This run uses the IHP SG13G2 PDK with a modified .lib file. The gates' delay, capacitance and power values were changed, so the results differ from those of the original IHP SG13G2. The other PDK files (.lef, .gds, wire RC) are unchanged.

[config.mk]
export PLATFORM = ihp-sg13g2
export DESIGN_NAME = collision_score_flat
export DESIGN_NICKNAME = d
export VERILOG_FILES = /design/src/rtl/collision_score_if.sv /design/src/rtl/collision_score.sv /design/src/flat_wrapper.sv
export SDC_FILE = /design/constraint.sdc
export NUM_CORES = 1
export LEC_CHECK = 0
export BUFFER_PORTS_ARGS = -buffer_cell sg13g2_buf_2
export CAP_MARGIN = 20
export CORE_AREA = 20 20 168 127
export CTS_CLUSTER_DIAMETER = 150
export DETAILED_ROUTE_END_ITERATION = 12
export DIE_AREA = 0 0 188 147
export LIB_FILES = /design/modified/sg13g2_stdcell_typ_1p20V_25C.lib
export PLACE_DENSITY = 0.9
export SLEW_MARGIN = 20
export SYNTH_ARGS = -nofsm -noshare
export SYNTH_HDL_FRONTEND = slang
export SYNTH_SLANG_ARGS = --single-unit
[constraint.sdc]
create_clock -name CLK -period 2.26 [get_ports CLK]
set_clock_uncertainty 0.15 [all_clocks]
set_input_delay 0.452 -clock CLK [delete_from_list [all_inputs] [get_ports CLK]]
set_output_delay 0.452 -clock CLK [all_outputs]
set_load 0.05 [all_outputs]
[src/rtl/collision_score_if.sv]
// Pixel-side bus between the sprite generators / game FSM and collision_score.
// The slave side is the collision block; the master side drives coordinates and pixels.
interface collision_score_if #(
  parameter int CIDXW = 3,
  parameter int CORDW = 10
);
  logic [3:0]       state;
  logic [CORDW-1:0] hc;
  logic [CORDW-1:0] vc;
  logic [CIDXW:0]   player_pix;
  logic [CIDXW:0]   obstacle_pix;
  logic             restart;
  logic             hit;
  logic             game_over;
  logic             flash;
  logic [2:0]       lives;
  logic [15:0]      score_bcd;
  logic [15:0]      hi_score_bcd;

  modport master (
    output state, hc, vc, player_pix, obstacle_pix, restart,
    input  hit, game_over, flash, lives, score_bcd, hi_score_bcd
  );

  modport slave (
    input  state, hc, vc, player_pix, obstacle_pix, restart,
    output hit, game_over, flash, lives, score_bcd, hi_score_bcd
  );
endinterface

[src/rtl/collision_score.sv]
// Per-frame duck/obstacle overlap counter that turns overlaps into hits, lives and game-over,
// and keeps the BCD run score and high score for the HUD.
module collision_score #(
  parameter int CIDXW        = 3,
  parameter int CORDW        = 10,
  parameter int HIT_THRESH   = 4,
  parameter int LIVES        = 3,
  parameter int FLASH_FRAMES = 60,
  parameter int SCORE_DIV    = 6
) (
  input logic              CLK,
  input logic              RESET,
  collision_score_if.slave bus
);
  localparam int FCW  = (FLASH_FRAMES > 1) ? $clog2(FLASH_FRAMES + 1) : 1;
  localparam int DIVW = (SCORE_DIV > 1) ? $clog2(SCORE_DIV) : 1;

  localparam logic [CORDW-1:0] HC_MIN   = CORDW'(143);
  localparam logic [CORDW-1:0] HC_MAX   = CORDW'(784);
  localparam logic [CORDW-1:0] VC_MIN   = CORDW'(34);
  localparam logic [CORDW-1:0] VC_MAX   = CORDW'(516);
  localparam logic [CIDXW:0]   PIX_NONE = '0;

  typedef enum logic [1:0] {
    IDLE,
    PLAYING,
    HIT_FLASH,
    OVER
  } fsm_t;

  fsm_t             fsm;
  logic             match;
  logic             match_q;
  logic             tick;
  logic [CORDW-1:0] hc_d;
  logic [CORDW-1:0] vc_d;
  logic             in_window;
  logic             overlap_px;
  logic [7:0]       overlap;
  logic             running;
  logic [FCW-1:0]   flash_cnt;
  logic [DIVW-1:0]  div_cnt;
  logic             div_wrap;
  logic             score_step;
  logic [15:0]      score_next;
  logic             hit_r;
  logic             game_over_r;
  logic             flash_r;
  logic [2:0]       lives_r;
  logic [15:0]      score_r;
  logic [15:0]      hi_r;

  // BCD +1 with ripple carry between digits; 9999 is a hard ceiling.
  function automatic logic [15:0] bcd_inc(input logic [15:0] v);
    logic [15:0] r;
    logic        carry;
    r     = v;
    carry = 1'b1;
    if (v != 16'h9999) begin
      for (int i = 0; i < 4; i++) begin
        if (carry) begin
          if (r[4*i +: 4] == 4'd9) begin
            r[4*i +: 4] = 4'd0;
          end else begin
            r[4*i +: 4] = r[4*i +: 4] + 4'd1;
            carry       = 1'b0;
          end
        end
      end
    end
    return r;
  endfunction

  assign match      = (bus.hc == '0) && (bus.vc == '0);
  assign tick       = match && !match_q;
  assign running    = (bus.state >= 4'd5) && (bus.state <= 4'd10);
  assign in_window  = (hc_d >= HC_MIN) && (hc_d <= HC_MAX) &&
                      (vc_d >= VC_MIN) && (vc_d <= VC_MAX);
  assign overlap_px = in_window && (bus.player_pix != PIX_NONE) &&
                      (bus.obstacle_pix != PIX_NONE);
  assign score_step = tick && running && (fsm != OVER);
  assign div_wrap   = (div_cnt == DIVW'(SCORE_DIV - 1));

  // Pixels arrive one cycle after their coordinates, so the window test uses delayed hc/vc.
  always_ff @(posedge CLK or negedge RESET) begin
    if (!RESET) begin
      match_q <= 1'b0;
      hc_d    <= '0;
      vc_d    <= '0;
      overlap <= '0;
    end else begin
      match_q <= match;
      hc_d    <= bus.hc;
      vc_d    <= bus.vc;
      if (tick) begin
        overlap <= '0;
      end else if (overlap_px && (overlap != 8'hFF)) begin
        overlap <= overlap + 8'd1;
      end
    end
  end

  always_comb begin
    score_next = score_r;
    if (score_step && div_wrap) begin
      score_next = bcd_inc(score_r);
    end
  end

  // Game FSM; the high score samples score_next so a same-tick increment is included.
  always_ff @(posedge CLK or negedge RESET) begin
    if (!RESET) begin
      fsm         <= IDLE;
      hit_r       <= 1'b0;
      game_over_r <= 1'b0;
      flash_r     <= 1'b0;
      lives_r     <= 3'(LIVES);
      score_r     <= '0;
      hi_r        <= '0;
      div_cnt     <= '0;
      flash_cnt   <= '0;
    end else begin
      hit_r <= 1'b0;
      if (score_step) begin
        div_cnt <= div_wrap ? '0 : div_cnt + DIVW'(1);
        score_r <= score_next;
      end
      case (fsm)
        IDLE: begin
          flash_r     <= 1'b0;
          game_over_r <= 1'b0;
          lives_r     <= 3'(LIVES);
          if (tick && running) begin
            fsm <= PLAYING;
          end
        end
        PLAYING: begin
          if (tick && running && (overlap >= 8'(HIT_THRESH))) begin
            hit_r   <= 1'b1;
            lives_r <= lives_r - 3'd1;
            if (lives_r == 3'd1) begin
              fsm         <= OVER;
              game_over_r <= 1'b1;
              if (score_next > hi_r) begin
                hi_r <= score_next;
              end
            end else begin
              fsm       <= HIT_FLASH;
              flash_r   <= 1'b1;
              flash_cnt <= FCW'(FLASH_FRAMES);
            end
          end
        end
        HIT_FLASH: begin
          if (tick) begin
            if (flash_cnt <= FCW'(1)) begin
              fsm       <= PLAYING;
              flash_r   <= 1'b0;
              flash_cnt <= '0;
            end else begin
              flash_cnt <= flash_cnt - FCW'(1);
            end
          end
        end
        OVER: begin
          if (bus.restart) begin
            fsm         <= IDLE;
            game_over_r <= 1'b0;
            score_r     <= '0;
            div_cnt     <= '0;
            lives_r     <= 3'(LIVES);
          end
        end
        default: fsm <= IDLE;
      endcase
    end
  end

  assign bus.hit          = hit_r;
  assign bus.game_over    = game_over_r;
  assign bus.flash        = flash_r;
  assign bus.lives        = lives_r;
  assign bus.score_bcd    = score_r;
  assign bus.hi_score_bcd = hi_r;
endmodule

[src/flat_wrapper.sv]
// flat-port wrapper written by rule: the top's interface ports become plain ports
module collision_score_flat 
#(
  parameter int CIDXW        = 3,
  parameter int CORDW        = 10,
  parameter int HIT_THRESH   = 4,
  parameter int LIVES        = 3,
  parameter int FLASH_FRAMES = 60,
  parameter int SCORE_DIV    = 6
)
  (CLK, RESET, bus_state, bus_hc, bus_vc, bus_player_pix, bus_obstacle_pix, bus_restart, bus_hit, bus_game_over, bus_flash, bus_lives, bus_score_bcd, bus_hi_score_bcd);
  collision_score_if #(.CIDXW(CIDXW), .CORDW(CORDW)) bus_i ();
  input logic CLK;
  input logic RESET;
  input wire logic [$bits(bus_i.state)-1:0] bus_state;
  input wire logic [$bits(bus_i.hc)-1:0] bus_hc;
  input wire logic [$bits(bus_i.vc)-1:0] bus_vc;
  input wire logic [$bits(bus_i.player_pix)-1:0] bus_player_pix;
  input wire logic [$bits(bus_i.obstacle_pix)-1:0] bus_obstacle_pix;
  input wire logic [$bits(bus_i.restart)-1:0] bus_restart;
  output wire logic [$bits(bus_i.hit)-1:0] bus_hit;
  output wire logic [$bits(bus_i.game_over)-1:0] bus_game_over;
  output wire logic [$bits(bus_i.flash)-1:0] bus_flash;
  output wire logic [$bits(bus_i.lives)-1:0] bus_lives;
  output wire logic [$bits(bus_i.score_bcd)-1:0] bus_score_bcd;
  output wire logic [$bits(bus_i.hi_score_bcd)-1:0] bus_hi_score_bcd;
  assign bus_i.state = bus_state;
  assign bus_i.hc = bus_hc;
  assign bus_i.vc = bus_vc;
  assign bus_i.player_pix = bus_player_pix;
  assign bus_i.obstacle_pix = bus_obstacle_pix;
  assign bus_i.restart = bus_restart;
  assign bus_hit = bus_i.hit;
  assign bus_game_over = bus_i.game_over;
  assign bus_flash = bus_i.flash;
  assign bus_lives = bus_i.lives;
  assign bus_score_bcd = bus_i.score_bcd;
  assign bus_hi_score_bcd = bus_i.hi_score_bcd;
  collision_score #(.CIDXW(CIDXW), .CORDW(CORDW), .HIT_THRESH(HIT_THRESH), .LIVES(LIVES), .FLASH_FRAMES(FLASH_FRAMES), .SCORE_DIV(SCORE_DIV)) u_core (.CLK(CLK), .RESET(RESET), .bus(bus_i));
endmodule
[ihp-sg13g2_excerpts/config.mk]
# Excerpt of ihp-sg13g2/config.mk
# A value set with ?= is a default, which the design's own settings replace.
export DONT_USE_CELLS += \
sg13g2_lgcp_1 \
sg13g2_sighold \
sg13g2_slgcp_1 \
sg13g2_dfrbp_2
export MIN_ROUTING_LAYER    ?= Metal2
export MAX_ROUTING_LAYER    ?= Metal5
[ihp-sg13g2_excerpts/tech.lef]
# Excerpt of ihp-sg13g2/lef/sg13g2_tech.lef
LAYER Metal2
  TYPE ROUTING ;
  DIRECTION VERTICAL ;
  PITCH 0.48 ;
  WIDTH 0.20 ;
END Metal2
LAYER Metal3
  TYPE ROUTING ;
  DIRECTION HORIZONTAL ;
  PITCH 0.42 ;
  WIDTH 0.20 ;
END Metal3
LAYER Metal4
  TYPE ROUTING ;
  DIRECTION VERTICAL ;
  PITCH 0.48 ;
  WIDTH 0.20 ;
END Metal4
LAYER Metal5
  TYPE ROUTING ;
  DIRECTION HORIZONTAL ;
  PITCH 0.42 ;
  WIDTH 0.20 ;
END Metal5
# Excerpt of ihp-sg13g2/lef/sg13g2_stdcell.lef
SITE CoreSite
  CLASS CORE ;
  SIZE 0.48 BY 3.78 ;
END CoreSite
[ihp-sg13g2_excerpts/setRC.tcl]
# Excerpt of ihp-sg13g2/setRC.tcl
# Resistance in kohm and capacitance in pF, per um of wire. Final timing uses extracted values instead.
set_layer_rc -layer Metal2 -resistance 2.53519E-03 -capacitance 1.69121E-04
set_layer_rc -layer Metal3 -resistance 1.54329E-03 -capacitance 1.82832E-04
set_layer_rc -layer Metal4 -resistance 6.31424E-04 -capacitance 1.66454E-04
set_layer_rc -layer Metal5 -resistance 6.84051E-04 -capacitance 8.57431E-05
set_wire_rc -signal -resistance 2.07259E-03 -capacitance 1.73072E-04
set_wire_rc -clock -resistance 2.48603E-03 -capacitance 1.44812E-04
[ihp-sg13g2_excerpts/modified/cells.lib]
/* modified .lib: these are not the original PDK's values */
/* Excerpt of the modified library that the flow read. It holds, for a selection of cell families,
   the type with the most instances after synthesis of run 1. It also covers part of the worst setup
   path after synthesis of run 1. Some of that path's arcs have their delay table, with only the
   index points near the path's slews and loads. Of an arc's conditions, only those that set its
   delay on the path are kept. Further tables are examples, with their first few index points only.
   Other cells, attributes and tables are omitted. */
/* /design/modified/sg13g2_stdcell_typ_1p20V_25C.lib (modified) */
library (sg13g2_stdcell_typ_1p20V_25C) {
  delay_model : table_lookup;
  capacitive_load_unit (1,pf);
  leakage_power_unit : "1pW";
  time_unit : "1ns";
  voltage_unit : "1V";
  nom_voltage : 1.2;
  power_lut_template (POWER_7x7ds1) {
    variable_1 : input_transition_time;
    variable_2 : total_output_net_capacitance;
  }
  lu_table_template (TIMING_DELAY_7x7ds1) {
    variable_1 : input_net_transition;
    variable_2 : total_output_net_capacitance;
  }
  power_lut_template (passive_POWER_7x1ds1) {
    variable_1 : input_transition_time;
  }
  cell (sg13g2_a21oi_1) {
    area : 9.072;
    cell_leakage_power : 128.214;
    pin (Y) {
      direction : "output";
      function : "!((A1*A2)+B1)";
      timing () {
        related_pin : "A2";
        timing_sense : negative_unate;
        timing_type : combinational;
        cell_fall (TIMING_DELAY_7x7ds1) {
          index_1 ("0.0966, 0.174");
          index_2 ("0.001, 0.0234");
          values ( \
            "0.0471414, 0.114129", \
            "0.0594463, 0.13515" \
          );
        }
      }
    }
    pin (A1) {
      direction : "input";
      capacitance : 0.00352629;
    }
    pin (A2) {
      direction : "input";
      capacitance : 0.0035679;
    }
    pin (B1) {
      direction : "input";
      capacitance : 0.0033676;
    }
  }
  cell (sg13g2_and2_1) {
    area : 9.072;
    cell_leakage_power : 148.619;
    pin (X) {
      direction : "output";
      function : "(A*B)";
      timing () {
        related_pin : "A";
        timing_sense : positive_unate;
        timing_type : combinational;
        cell_rise (TIMING_DELAY_7x7ds1) {
          index_1 ("0.0186, 0.0966");
          index_2 ("0.001, 0.0234, 0.039");
          values ( \
            "0.0358006, 0.0729443, 0.0965439", \
            "0.0531831, 0.0908523, 0.114411" \
          );
        }
      }
    }
    pin (A) {
      direction : "input";
      capacitance : 0.00345788;
    }
    pin (B) {
      direction : "input";
      capacitance : 0.00344912;
    }
  }
  cell (sg13g2_buf_1) {
    area : 7.2576;
    cell_leakage_power : 69.4997;
    pin (X) {
      direction : "output";
      function : "A";
    }
    pin (A) {
      direction : "input";
      capacitance : 0.0024671;
    }
  }
  cell (sg13g2_buf_8) {
    area : 23.5872;
    pin (X) {
      direction : "output";
      function : "A";
      timing () {
        related_pin : "A";
        timing_sense : positive_unate;
        timing_type : combinational;
        cell_rise (TIMING_DELAY_7x7ds1) {
          index_1 ("0.0186, 0.0966");
          index_2 ("0.001, 0.1872");
          values ( \
            "0.0519595, 0.119701", \
            "0.087121, 0.155956" \
          );
        }
      }
    }
    pin (A) {
      direction : "input";
      capacitance : 0.0093367;
    }
  }
  cell (sg13g2_dfrbpq_1) {
    area : 48.9888;
    cell_leakage_power : 321.625;
    pin (Q) {
      direction : "output";
      function : "IQ";
      timing () {
        related_pin : "CLK";
        timing_sense : non_unate;
        timing_type : rising_edge;
        cell_rise (TIMING_DELAY_7x7ds1) {
          index_1 ("0.0186, 0.0966, 0.174");
          index_2 ("0.001, 0.0234, 0.039");
          values ( \
            "0.103166, 0.146227, 0.174816", \
            "0.127963, 0.171403, 0.200068", \
            "0.144904, 0.188265, 0.216923" \
          );
        }
      }
    }
    pin (CLK) {
      direction : "input";
      capacitance : 0.00393295;
      internal_power () {
        rise_power (passive_POWER_7x1ds1) {
          index_1 ("0.0186, 0.0966");
          values ( \
            "0.0144713, 0.0139653" \
          );
        }
      }
    }
    pin (D) {
      direction : "input";
      capacitance : 0.00201586;
    }
    pin (RESET_B) {
      direction : "input";
      capacitance : 0.00722306;
    }
    ff (IQ,IQN) {
      clear : "RESET_B'";
      clocked_on : "CLK";
      next_state : "D";
    }
  }
  cell (sg13g2_inv_1) {
    area : 5.4432;
    cell_leakage_power : 84.4243;
    pin (Y) {
      direction : "output";
      function : "!(A)";
      timing () {
        related_pin : "A";
        timing_sense : negative_unate;
        timing_type : combinational;
        cell_rise (TIMING_DELAY_7x7ds1) {
          index_1 ("0.0186, 0.0966, 0.174");
          index_2 ("0.001, 0.0234");
          values ( \
            "0.0195365, 0.0806521", \
            "0.0378417, 0.12101", \
            "0.0469863, 0.152978" \
          );
        }
      }
    }
    pin (A) {
      direction : "input";
      capacitance : 0.00326889;
    }
  }
  cell (sg13g2_mux2_1) {
    area : 18.144;
    cell_leakage_power : 332.558;
    pin (X) {
      direction : "output";
      function : "(!S*A0)+(S*A1)";
      timing () {
        related_pin : "S";
        timing_sense : negative_unate;
        timing_type : combinational;
        when : "(A0 * !A1)";
        cell_rise (TIMING_DELAY_7x7ds1) {
          index_1 ("0.0186, 0.0966, 0.174");
          index_2 ("0.001, 0.0234");
          values ( \
            "0.104006, 0.166324", \
            "0.133977, 0.196388", \
            "0.152616, 0.215004" \
          );
        }
      }
      internal_power () {
        related_pin : "S";
        rise_power (POWER_7x7ds1) {
          index_1 ("0.0186, 0.0966");
          index_2 ("0.001, 0.0234, 0.039");
          values ( \
            "0.0084414, 0.00879535, 0.00882093", \
            "0.00835645, 0.00869246, 0.00874677" \
          );
        }
      }
    }
    pin (A0) {
      direction : "input";
      capacitance : 0.00266933;
    }
    pin (A1) {
      direction : "input";
      capacitance : 0.00276923;
    }
    pin (S) {
      direction : "input";
      capacitance : 0.0048483;
    }
  }
  cell (sg13g2_nand2_1) {
    area : 7.2576;
    cell_leakage_power : 51.1847;
    pin (Y) {
      direction : "output";
      function : "!(A*B)";
    }
    pin (A) {
      direction : "input";
      capacitance : 0.00392486;
    }
    pin (B) {
      direction : "input";
      capacitance : 0.00405024;
    }
  }
  cell (sg13g2_nand3_1) {
    area : 9.072;
    pin (Y) {
      direction : "output";
      function : "!(A*B*C)";
      timing () {
        related_pin : "C";
        timing_sense : negative_unate;
        timing_type : combinational;
        cell_fall (TIMING_DELAY_7x7ds1) {
          index_1 ("0.174, 0.3294, 0.6408");
          index_2 ("0.001, 0.0234");
          values ( \
            "0.0529412, 0.132597", \
            "0.065322, 0.156577", \
            "0.0814764, 0.196296" \
          );
        }
      }
    }
    pin (A) {
      direction : "input";
      capacitance : 0.00391649;
    }
    pin (B) {
      direction : "input";
      capacitance : 0.00409291;
    }
    pin (C) {
      direction : "input";
      capacitance : 0.00405167;
    }
  }
  cell (sg13g2_nor2_1) {
    area : 7.2576;
    cell_leakage_power : 69.6557;
    pin (Y) {
      direction : "output";
      function : "!(A+B)";
      internal_power () {
        related_pin : "B";
        rise_power (POWER_7x7ds1) {
          index_1 ("0.0186, 0.0966, 0.174");
          index_2 ("0.001, 0.0234, 0.039");
          values ( \
            "0.00218997, 0.00259958, 0.00260204", \
            "0.00210819, 0.00235125, 0.00238608", \
            "0.00225926, 0.00232957, 0.00234823" \
          );
        }
      }
    }
    pin (A) {
      direction : "input";
      capacitance : 0.00297987;
    }
    pin (B) {
      direction : "input";
      capacitance : 0.00286068;
    }
  }
  cell (sg13g2_nor4_2) {
    area : 21.7728;
    pin (Y) {
      direction : "output";
      function : "!(A+B+C+D)";
      timing () {
        related_pin : "C";
        timing_sense : negative_unate;
        timing_type : combinational;
        cell_rise (TIMING_DELAY_7x7ds1) {
          index_1 ("0.0186, 0.0966, 0.174");
          index_2 ("0.001, 0.0468, 0.078");
          values ( \
            "0.0768513, 0.307865, 0.462796", \
            "0.0967386, 0.329808, 0.485208", \
            "0.110107, 0.35021, 0.505811" \
          );
        }
      }
    }
    pin (A) {
      direction : "input";
      capacitance : 0.0056437;
    }
    pin (B) {
      direction : "input";
      capacitance : 0.00560282;
    }
    pin (C) {
      direction : "input";
      capacitance : 0.00555862;
    }
    pin (D) {
      direction : "input";
      capacitance : 0.00542329;
    }
  }
  cell (sg13g2_o21ai_1) {
    area : 9.072;
    cell_leakage_power : 98.7792;
    pin (Y) {
      direction : "output";
      function : "!((A1+A2)*B1)";
      timing () {
        related_pin : "B1";
        timing_sense : negative_unate;
        timing_type : combinational;
        when : "(!A1 * A2)";
        cell_rise (TIMING_DELAY_7x7ds1) {
          index_1 ("0.0186, 0.0966");
          index_2 ("0.001, 0.0234, 0.039");
          values ( \
            "0.0141541, 0.056086, 0.0843215", \
            "0.0269957, 0.0795182, 0.108368" \
          );
        }
      }
    }
    pin (A1) {
      direction : "input";
      capacitance : 0.00472017;
    }
    pin (A2) {
      direction : "input";
      capacitance : 0.00467684;
    }
    pin (B1) {
      direction : "input";
      capacitance : 0.00449348;
    }
  }
  cell (sg13g2_or2_1) {
    area : 9.072;
    cell_leakage_power : 133.278;
    pin (X) {
      direction : "output";
      function : "(A+B)";
      timing () {
        related_pin : "A";
        timing_sense : positive_unate;
        timing_type : combinational;
        cell_rise (TIMING_DELAY_7x7ds1) {
          index_1 ("0.0186, 0.0966");
          index_2 ("0.001, 0.0234");
          values ( \
            "0.0529847, 0.115001", \
            "0.0879186, 0.150426" \
          );
        }
      }
    }
    pin (A) {
      direction : "input";
      capacitance : 0.00357969;
    }
    pin (B) {
      direction : "input";
      capacitance : 0.00333082;
    }
  }
  cell (sg13g2_xnor2_1) {
    area : 14.5152;
    pin (Y) {
      direction : "output";
      function : "!(A^B)";
      timing () {
        related_pin : "B";
        timing_sense : positive_unate;
        timing_type : combinational;
        when : "A";
        cell_rise (TIMING_DELAY_7x7ds1) {
          index_1 ("0.0186, 0.0966");
          index_2 ("0.001, 0.0234, 0.039");
          values ( \
            "0.0476503, 0.0944272, 0.124393", \
            "0.0702317, 0.118063, 0.148308" \
          );
        }
      }
    }
    pin (A) {
      direction : "input";
      capacitance : 0.00663371;
    }
    pin (B) {
      direction : "input";
      capacitance : 0.00600421;
    }
  }
  cell (sg13g2_xor2_1) {
    area : 14.5152;
    cell_leakage_power : 210.691;
    pin (X) {
      direction : "output";
      function : "(A^B)";
    }
    pin (A) {
      direction : "input";
      capacitance : 0.00677942;
    }
    pin (B) {
      direction : "input";
      capacitance : 0.00606002;
    }
  }
}
(results with the modified .lib)
* Word level (Yosys, flattened, before mapping) *
Cells that the tools add are included.
W data, S select, Z words.

word-level totals
  flip-flop bits (word level) = 78
  output and inout bits = 38
  logic and storage cells = 133

operators by class
  $add $sub $neg = 8
  magnitude comparators = 9
  equal/unequal tests = 19
  muxes and demuxes = 55
  reductions and logical operators = 29

operator list
  cell                    number
  $mux W16                5
  $mux W4                 7
  $mux W6                 4
  $mux W1                 21
  $le A10 B10 Y1 const B  2
  $logic_not A10 Y1       2
  $mux W3                 6
  $add A4 B1 Y4 const B   4
  $eq A4 B4 Y1 const B    4
  $gt A16 B16 Y1          1
  $mux W8                 2
  $ne A16 B16 Y1 const B  1
  $logic_and A1 B1 Y1     13
  $pmux W6 S2             1
  $reduce_and A4 Y1       3
  $ge A10 B6 Y1 const B   1
  $ge A10 B8 Y1 const B   1
  $mux W2                 5
  $ne A2 B1 Y1 const B    5
  $reduce_and A5 Y1       2
  $pmux W3 S3             1
  $add A8 B1 Y8 const B   1
  $ge A8 B3 Y1 const B    1
  $ne A8 B8 Y1 const B    1
  19 further kinds        26

* Longest topological paths before layout *
Gate-level depths: netlist of run 1.

  depth in word-level cells = 19
  gate-level depth with buffers = 16

* Worst setup path before layout of run 1 *
No wires, ideal clock.

  path type = input port to flip-flop
  from = input port bus_vc[5]
  to = register u_core.hi_r[12], in the netlist u_core.bus.hi_score_bcd[12]
  arrival time = 1.849 ns
  required time = 2.029 ns
  slack = 0.181 ns
  cell stages on the path = 14
  path buffers = 3
  cell sequence = nor4_2 nand3_1 nor4_2 nand3_1 mux2_1 buf_4 xnor2_1 nand2b_1 nor4_1 a21oi_1 o21ai_1 buf_8 buf_16 mux2_1

on the way
  longest elaborated chain between the ends = 9
  elaborated cells between the ends (all ways) = 10

ends and longest elaborated chain
  element                             line                                           text
  start, declared                     flat_wrapper.sv:17                             input wire logic [$bits(bus_i.vc)-1:0] bus_vc;
  $logic_not A10 Y1 (*)               collision_score.sv:74                          assign match = (bus.hc == '0) && (bus.vc == '0);
  $logic_and A1 B1 Y1 (*)             collision_score.sv:74
  $logic_and A1 B1 Y1 (*)             collision_score.sv:75                          assign tick = match && !match_q;
  $logic_and A1 B1 Y1 (*)             collision_score.sv:81, collision_score.sv:138
  $logic_and A1 B1 Y1                 collision_score.sv:81                          assign score_step = tick && running && (fsm != OVER);
  $logic_and A1 B1 Y1                 collision_score.sv:105                         if (score_step && div_wrap) begin
  $mux W16                            collision_score.sv:105
  $gt A16 B16 Y1                      collision_score.sv:144                         if (score_next > hi_r) begin
  $reduce_and A4 Y1 (no source line)  -
  end signal, assigned                collision_score.sv:145                         hi_r <= score_next;
  end, declared                       collision_score.sv:51                          logic [15:0] hi_r;

Every way passes the cells marked *; elsewhere a longest branch is shown, timed or not.
A chain may end at the register's enable or synchronous reset.

* Worst setup path in the final report of run 1 *
  from = input port bus_hc[7]
  to = register u_core.hi_r[1], in the netlist u_core.bus.hi_score_bcd[1]

on the way
  longest elaborated chain between the ends = 9
  elaborated cells between the ends (all ways) = 10

ends and longest elaborated chain
  element                             line                                           text
  start, declared                     flat_wrapper.sv:16                             input wire logic [$bits(bus_i.hc)-1:0] bus_hc;
  $logic_not A10 Y1 (*)               collision_score.sv:74
  $logic_and A1 B1 Y1 (*)             collision_score.sv:74
  $logic_and A1 B1 Y1 (*)             collision_score.sv:75
  $logic_and A1 B1 Y1 (*)             collision_score.sv:81, collision_score.sv:138
  $logic_and A1 B1 Y1                 collision_score.sv:81
  $logic_and A1 B1 Y1                 collision_score.sv:105
  $mux W16                            collision_score.sv:105
  $gt A16 B16 Y1                      collision_score.sv:144
  $reduce_and A4 Y1 (no source line)  -

Marked as above.

* The excerpt's cells in the synthesized netlist of run 1 *
instances and area
  cell                           number  area (um^2)
  dfrbpq_1                       78      3,821.1
  nor2_1                         52      377.4
  nand2_1                        36      261.3
  a21oi_1                        34      308.4
  o21ai_1                        33      299.4
  inv_1                          28      152.4
  mux2_1                         27      489.9
  nand3_1                        24      217.7
  xor2_1                         15      217.7
  xnor2_1                        13      188.7
  nor4_2                         12      261.3
  and2_1                         12      108.9
  buf_1                          12      87.1
  or2_1                          8       72.6
  buf_8                          4       94.3
  types not in the excerpt (20)  154     1,759.4
  all cells                      542     8,717.7

* Worst setup path after synthesis of run 1, arc by arc *
No wires, ideal clock.

start of the path
  path type = input port to flip-flop
  input arrival = 0.4520 ns

arc by arc
  cell      arc    transitions  input slew (ns)  output load (pF)  cell delay (ns)  output arrival (ns)
  nor4_2    A->Y   fall->rise   0.0000           0.0124            0.1458           0.5978
  nand3_1   A->Y   rise->fall   0.1377           0.0111            0.0790           0.6768
  nor4_2    C->Y   fall->rise   0.0686           0.0286            0.2297           0.9065
  nand3_1   C->Y   rise->fall   0.2505           0.0122            0.1016           1.0082
  mux2_1    S->X   fall->rise   0.0744           0.0042            0.1344           1.1426
  buf_4     A->X   rise->rise   0.0335           0.0209            0.0885           1.2310
  xnor2_1   B->Y   rise->rise   0.0359           0.0077            0.0667           1.2977
  nand2b_1  B->Y   rise->fall   0.0746           0.0029            0.0336           1.3313
  nor4_1    C->Y   fall->rise   0.0199           0.0036            0.1086           1.4399
  a21oi_1   A2->Y  rise->fall   0.1049           0.0117            0.0809           1.5208
  o21ai_1   B1->Y  fall->rise   0.0605           0.0095            0.0391           1.5599
  buf_8     A->X   rise->rise   0.0703           0.0434            0.0908           1.6507
  buf_16    A->X   rise->rise   0.0344           0.0489            0.0680           1.7187
  mux2_1    S->X   rise->fall   0.0249           0.0020            0.1299           1.8486

at the end point
  arrival time = 1.8486 ns
  required time = 2.0293 ns
  slack = 0.1807 ns

(results with the modified .lib)
==> out/results.tsv, run 1 <==
stage	metric	value	unit
outcome	status	complete, but fails checks	
outcome	violated checks	fanout limit	
drt	DRT antenna net count	0	
timing	Final Hold Fails	0	
drt	DRC violations left	0	
clocking	clock insertion delay at the later pin of the skew report	280	ps
worst_setup_path	Required @ worst endpoint	2310	ps
worst_setup_path	CP Max Fanout	8	
timing	setup ws final	52.0	ps
timing	Final Cycle Share	97.7	%
yosys	Simple-Gate Fraction of Synth Area	29.2	%
yosys	Syn. warnings	1	
clocking	CTS Buf Count	17	
yosys	post-synthesis mux area share	5.62	%
floorplanning	Initial Util	57.8	%
grt	largest net degree at the start of global routing	17	
final_layout	flip-flop and latch area	0.00382	sq mm
final_layout	layout net count	717	
clocking	H-tree levels	4	
yosys	complex-gate fraction of the synthesized area	10.6	%
run	maxcap violations	0	
floorplanning	IO Count	73	
clocking	CTS Hold Bufs	0	
clocking	post-CTS resize count	0	
final_layout	# diodes	0	
timing	max-fanout violation count	1	
grt	global-route wire length before repair	31100	microns
final_layout	area of the multi-input gates	0.00436	sq mm
timing	# setup viols final	0	
placement	RePlAce Congestion	0.591	
timing	highest clock rate	0.453	GHz
timing	Worst Max-Slew Pin Slew	386	ps
floorplanning	Core Region	0.0151	sq mm
floorplanning	tap cell count	0	
yosys	syn nets	577	
drt	WL final	19700	microns
grt	Overflow after GRT	0	
clocking	CTS sink cnt	78	
drt	Via Count	4697	
final_layout	synth-to-layout area growth	19.4	%
clocking	clk slew on worst S/H paths	30	ps
power	worst vdd ir	0.0151	V
yosys	Yosys reg bits	78	
grt	vias in the first global route	4693	
timing	max-slew violation count	0	
worst_setup_path	WS Path Type	input port to register	
drt	DRT iter0 DRCs	363	
yosys	largest family of logic cells by synthesized area	simple AND/OR/NAND/NOR gates	
yosys	Yosys cell types	35	
final_layout	final core utilization	69.0	%
clocking	clk buf depth	2	
worst_setup_path	Worst Setup End Kind	register	
final_layout	fraction of layout instances using a drive strength above 1	17.0	%
timing	Slew headroom	84.6	%
clocking	post-CTS setup buffer count	0	
yosys	XOR/XNOR Fraction of Synth Area	4.66	%
final_layout	filler cell count	664	
worst_setup_path	CP startpoint kind	input port	
placement	# port buffers	72	
drt	DR WL/cell	28.9	microns
clocking	clock tree from TritonCTS	done	
power	LEAKAGE	316	nW
drt	TritonRoute pass-1 iters	7	
timing	RSZ-0062 raised after global routing	no	
clocking	CTS root buffer	buf_8	
placement	hpwl dp	15100	microns
power	pwr dens	507	mW/mm^2
worst_hold_path	type of the most critical hold path	register to register	
floorplanning	area of the die	0.0276	sq mm
grt	Total GRT Usage	9.62	%
placement	pre-CTS WS	-158	ps
floorplanning	Die Ht	147	microns
floorplanning	num rows	27	
worst_setup_path	WP data arrival	2260	ps
drt	drt via density	6.89	
yosys	Seq/Total Area, Yosys	43.8	%
timing	setup TNS	0	ps
yosys	Syn Area/Cell	16.1	sq um
yosys	Syn Inst Count	542	
timing	minimum clock period	2210	ps
floorplanning	die width	188	microns
power	total chip power	5.28	mW
yosys	Mapped Area	0.00872	sq mm
grt	antenna violations before repair	0	
-- report_power, final --
group          switching [mW]  internal (mW)
Sequential             0.0581           2.54
Clock                   0.532           1.94
Combinational           0.104         0.0991
Total                   0.694           4.58
-- worst paths after layout --
path,from,end,slack [ps],depth (start not counted)
max in group asynchronous,RESET,u_core.vc_d[4],1140,3
max,bus_hc[7],u_core.bus.hi_score_bcd[1],50,12
min in group asynchronous,RESET,u_core.bus.lives[0],250,1
max reg2reg,u_core.div_cnt[0],u_core.bus.hi_score_bcd[1],150,13
min,u_core.flash_cnt[5],u_core.flash_cnt[5],30,2
min reg2reg,u_core.flash_cnt[5],u_core.flash_cnt[5],30,2
-- final cells by class --
class | instances | area share, %
Multi-Input combinational cell | 407 | 41.9
Inverter | 28 | 1.46
Clock buffer | 19 | 7.48
Timing Repair Buffer | 150 | 12.4
Sequential cell | 78 | 36.7
-- synth_stat cells, drive strengths merged --
library cell | instances | area [sq um]
a21oi | 34 | 308
dfrbpq | 78 | 3820
and3 | 4 | 50.8
nand2 | 37 | 272
or3 | 5 | 63.5
nand2b | 21 | 201
xor2 | 15 | 218
nor3 | 26 | 250
nor4 | 31 | 468
a221oi | 5 | 72.6
nand3 | 24 | 218
xnor2 | 13 | 189
a21o | 7 | 88.9
nand4 | 16 | 174
and2 | 12 | 109
or2 | 8 | 72.6
a22oi | 14 | 152
inv | 28 | 152
or4 | 4 | 58.1
nor2 | 52 | 377
buf | 29 | 385
o21ai | 33 | 299
and4 | 6 | 87.1
mux2 | 27 | 490
nor2b | 8 | 76.2
nand3b | 5 | 63.5
-- cell families (layout without fill, tap and decap cells) --
| family | after synthesis | in the layout |
|---|---|---|
| AOI/OAI and AO/OA | 93 | 93 |
| xor gates and xnor gates | 28 | 28 |
| buffers and inverters | 57 | 197 |
| DFF | 78 | 78 |
| muxes | 27 | 27 |
| and+or+nand+nor | 259 | 259 |
-- flip-flops by register name (all words and copies together) (netlist names), 2 cells and up --
register and cells:
u_core.bus.lives 3, u_core.hc_d 10, u_core.bus.hi_score_bcd 16, u_core.flash_cnt 6, u_core.fsm 2, u_core.vc_d 10, u_core.bus.score_bcd 16, u_core.overlap 8
u_core.div_cnt 3
-- routing by layer --
| layer | up-vias | routed length, microns | global-route usage (%) |
|---|---|---|---|
| Metal5 | - | 40 | 0 |
| Metal4 | 6 | 1240 | 0 |
| Metal3 | 243 | 8980 | 15.6 |
| Metal2 | 2180 | 9430 | 23.8 |
| Metal1 | 2268 | - | - |
-- critical path, stage by stage --
cell	delay, ps
buf_2	60
nor4_2	170
nand2_1	70
or4_1	330
nor4_1	260
or4_1	190
nand2_1	40
a221oi_1	160
nor4_2	80
o21ai_1	120
buf_2	160
mux2_1	160
-- cells in the final DEF, fill, tap and decap left out, types with 4 or more instances in the layout --
master / n
or3_1: 5
and4_1: 6
buf_1: 71
mux2_1: 27
nand3b_1: 5
and3_1: 4
or4_1: 4
inv_1: 28
xnor2_1: 13
nand4_1: 16
buf_2: 74
nand3_1: 24
or2_1: 8
buf_16: 16
nor2_1: 52
nand2b_1: 19
dfrbpq_1: 78
buf_8: 5
nor2b_1: 7
a21o_1: 7
a21oi_1: 34
xor2_1: 15
nor3_1: 24
a22oi_1: 14
a221oi_1: 5
nor4_2: 12
nand2_1: 36
and2_1: 12
nor4_1: 19
o21ai_1: 33
-- stage by stage --
stage,hold slack (ps),std cells,area (sq um)
2_1_floorplan,16.3,542,8720
3_3_place_gp,25.3,663,9630
6_report,27.3,682,10400
3_5_place_dp,24.6,663,9630
5_1_grt,34.8,682,10400
4_1_cts,30.0,682,10400
Power figures use the tool's default switching activity.
==> inputs of run 2 (changes only) <==
--- a/config.mk
+++ b/config.mk
@@ -12,7 +12,7 @@
 export DETAILED_ROUTE_END_ITERATION = 12
 export DIE_AREA = 0 0 188 147
 export LIB_FILES = /design/modified/sg13g2_stdcell_typ_1p20V_25C.lib
-export PLACE_DENSITY = 0.9
+export PLACE_DENSITY = 0.81
 export SLEW_MARGIN = 20
 export SYNTH_ARGS = -nofsm -noshare
 export SYNTH_HDL_FRONTEND = slang
(results with the modified .lib)
==> run 2 against run 1 <==
Against the previous run:
- the run still ends with fanout limit unresolved
- clock power barely moved
- critical path depth rose by 2
- via count shrank 4.0%
- largest cell class unchanged
- largest power group unchanged
- count of clock-buffer cells in the layout unchanged
- non-clock buffer count increased by 1
- hold slack better by 12 ps
==> out/results.tsv, run 2 (synthesis gave the netlist of run 1 again) <==
stage	metric	value	unit	change
timing	# setup viols final	0		unchanged
timing	Final Cycle Share	90.8	%	was 97.7%
clocking	post-CTS resize count	0		unchanged
floorplanning	area of the die	0.0276	sq mm	unchanged
power	pwr dens	506	mW/mm^2	was 507 mW/mm^2
final_layout	synth-to-layout area growth	19.5	%	was 19.4%
grt	largest net degree at the start of global routing	17		unchanged
worst_setup_path	Worst R2R Start	u_core.div_cnt[0]		unchanged
final_layout	commonest non-fill, non-tap cells in the layout	78 x dfrbpq_1, 76 x buf_2, 69 x buf_1		was 78 x dfrbpq_1, 74 x buf_2, 71 x buf_1
final_layout	# diodes	0		unchanged
timing	max-slew violation count	0		unchanged
drt	TritonRoute pass-1 iters	5		was 7
placement	hpwl dp	14700	microns	was 15100 microns
floorplanning	Initial Util	57.8	%	unchanged
placement	pre-CTS WS	-48.1	ps	was -158 ps
timing	max-fanout violation count	1		unchanged
worst_hold_path	hold depth	2		unchanged
clocking	clk slew on worst S/H paths	30	ps	about the same
clocking	clock insertion delay at the later pin of the skew report	290	ps	was 280 ps
timing	Worst Max-Slew Pin Slew	345	ps	was 386 ps
placement	RePlAce Congestion	0.572		was 0.591
timing	setup ws final	208	ps	was 52.0 ps
drt	DRC violations left	0		unchanged
timing	minimum clock period	2050	ps	was 2210 ps
timing	Final Hold Fails	0		unchanged
worst_hold_path	Hold Crit Endpoint	u_core.flash_cnt[5]		unchanged
timing	highest clock rate	0.487	GHz	was 0.453 GHz
drt	DRT iter0 DRCs	338		was 363
drt	DRT antenna net count	0		unchanged
grt	vias in the first global route	4551		was 4693
final_layout	fraction of layout instances using a drive strength above 1	17.4	%	was 17.0%
worst_setup_path	WS Path Type	input port to register		unchanged
clocking	H-tree levels	4		unchanged
worst_hold_path	type of the most critical hold path	register to register		unchanged
drt	WL final	18400	microns	was 19700 microns
grt	global-route wire length before repair	29000	microns	was 31100 microns
power	LEAKAGE	305	nW	was 316 nW
floorplanning	die width	188	microns	unchanged
final_layout	fin cells	683		was 682
drt	DR WL/cell	27.0	microns	was 28.9 microns
run	maxcap violations	0		unchanged
clocking	post-CTS setup buffer count	0		unchanged
clocking	CTS root buffer	buf_8		unchanged
worst_setup_path	reg-to-reg setup timing slack	210	ps	was 150 ps
final_layout	post-route cell area	0.0104	sq mm	about the same
worst_setup_path	r2r worst-path depth	14		was 13
floorplanning	tap cell count	0		unchanged
clocking	clock tree from TritonCTS	done		unchanged
worst_setup_path	R2R Path End	u_core.bus.hi_score_bcd[11]		was u_core.bus.hi_score_bcd[1]
drt	Via Count	4510		was 4697
outcome	violated checks	fanout limit		unchanged
outcome	status	complete, but fails checks		unchanged
grt	Total GRT Usage	9.05	%	was 9.62%
timing	Slew headroom	86.2	%	was 84.6%
clocking	CTS Hold Bufs	0		unchanged
clocking	CTS Buf Count	17		unchanged
worst_setup_path	Worst Setup End Kind	register		unchanged
drt	drt via density	6.60		was 6.89
worst_setup_path	Required @ worst endpoint	2310	ps	about the same
worst_hold_path	HP Start	u_core.flash_cnt[5]		unchanged
floorplanning	Die Ht	147	microns	unchanged
placement	dpl cell area	0.00964	sq mm	was 0.00963 sq mm
grt	antenna violations before repair	0		unchanged
power	worst vdd ir	0.00945	V	was 0.0151 V
clocking	clk buf depth	2		unchanged
placement	# port buffers	72		unchanged
worst_setup_path	CP startpoint kind	input port		unchanged
grt	Overflow after GRT	0		unchanged
timing	RSZ-0062 raised after global routing	no		unchanged
clocking	CTS sink cnt	78		unchanged
worst_setup_path	CP Max Fanout	7		was 8
final_layout	layout net count	718		was 717
worst_setup_path	WP data arrival	2100	ps	was 2260 ps
final_layout	commonest non-fill, non-tap cell in the layout	dfrbpq_1		unchanged
floorplanning	Core Region	0.0151	sq mm	unchanged
placement	placed cell count	664		was 663
floorplanning	IO Count	73		unchanged
final_layout	filler cell count	717		was 664
floorplanning	num rows	27		unchanged
[run 2: cell count changes in the layout (fill, tap and decap cells not counted)]
| cell | previous run | this run |
|---|---|---|
| buf_1 | 71 | 69 |
| buf_2 | 74 | 76 |
| buf_4 | 3 | 5 |
| buf_8 | 5 | 4 |
[run 2: critical path, stage by stage]
cell,delay [ps]
buf_2,60
nor4_2,170
nand2_2,50
or4_1,240
buf_4,120
nor3_2,120
xnor2_1,110
xnor2_1,90
nand4_1,110
or2_1,130
nor4_2,130
o21ai_1,80
buf_4,110
mux2_1,130
[run 2: area by class of cell]
cell class | instances | area (sq um) | area share [%]
multi-input combinational | 407 | 4360 | 41.9
timing repair buffer | 151 | 1300 | 12.5
clock buffer | 19 | 778 | 7.47
inverter | 28 | 152 | 1.46
sequential | 78 | 3820 | 36.7
[run 2: how the worst max path moves through the flow]
stage / start / to / slack (ps) / cells past startpoint
floorplan: bus_vc[5] / u_core.bus.hi_score_bcd[12] / 180 / 14
global placement: bus_vc[1] / u_core.bus.hi_score_bcd[9] / -30 / 15
detailed placement: bus_hc[7] / u_core.bus.hi_score_bcd[11] / -50 / 14
CTS: bus_hc[7] / u_core.bus.hi_score_bcd[11] / 240 / 14
global route: u_core.div_cnt[0] / u_core.bus.hi_score_bcd[11] / 80 / 14
finish: bus_hc[3] / u_core.bus.hi_score_bcd[11] / 210 / 14
[run 2: report_power, final]
group | switching (mW) | internal, mW
clock | 0.529 | 1.94
sequential | 0.0595 | 2.54
combinational | 0.103 | 0.0973
[run 2: layer usage]
layer | GRT usage, % | vias to the layer above | routed length (microns)
Metal1 | - | 2268 | -
Metal4 | 0.164 | 7 | 750
Metal3 | 15.6 | 168 | 8880
Metal5 | 0.0754 | - | 84
Metal2 | 20.9 | 2067 | 8690
[run 2: metrics by stage]
step	power (mW)	utilization (%)	setup TNS, ps	hold slack, ps
2_1_floorplan	2.73	-	0	16.3
3_3_place_gp	2.81	63.9	-277	25.3
3_5_place_dp	2.82	63.9	-495	32.9
4_1_cts	5.30	69.0	0	38.2
5_1_grt	5.38	69.0	0	52.7
6_report	5.28	69.0	0	39.8
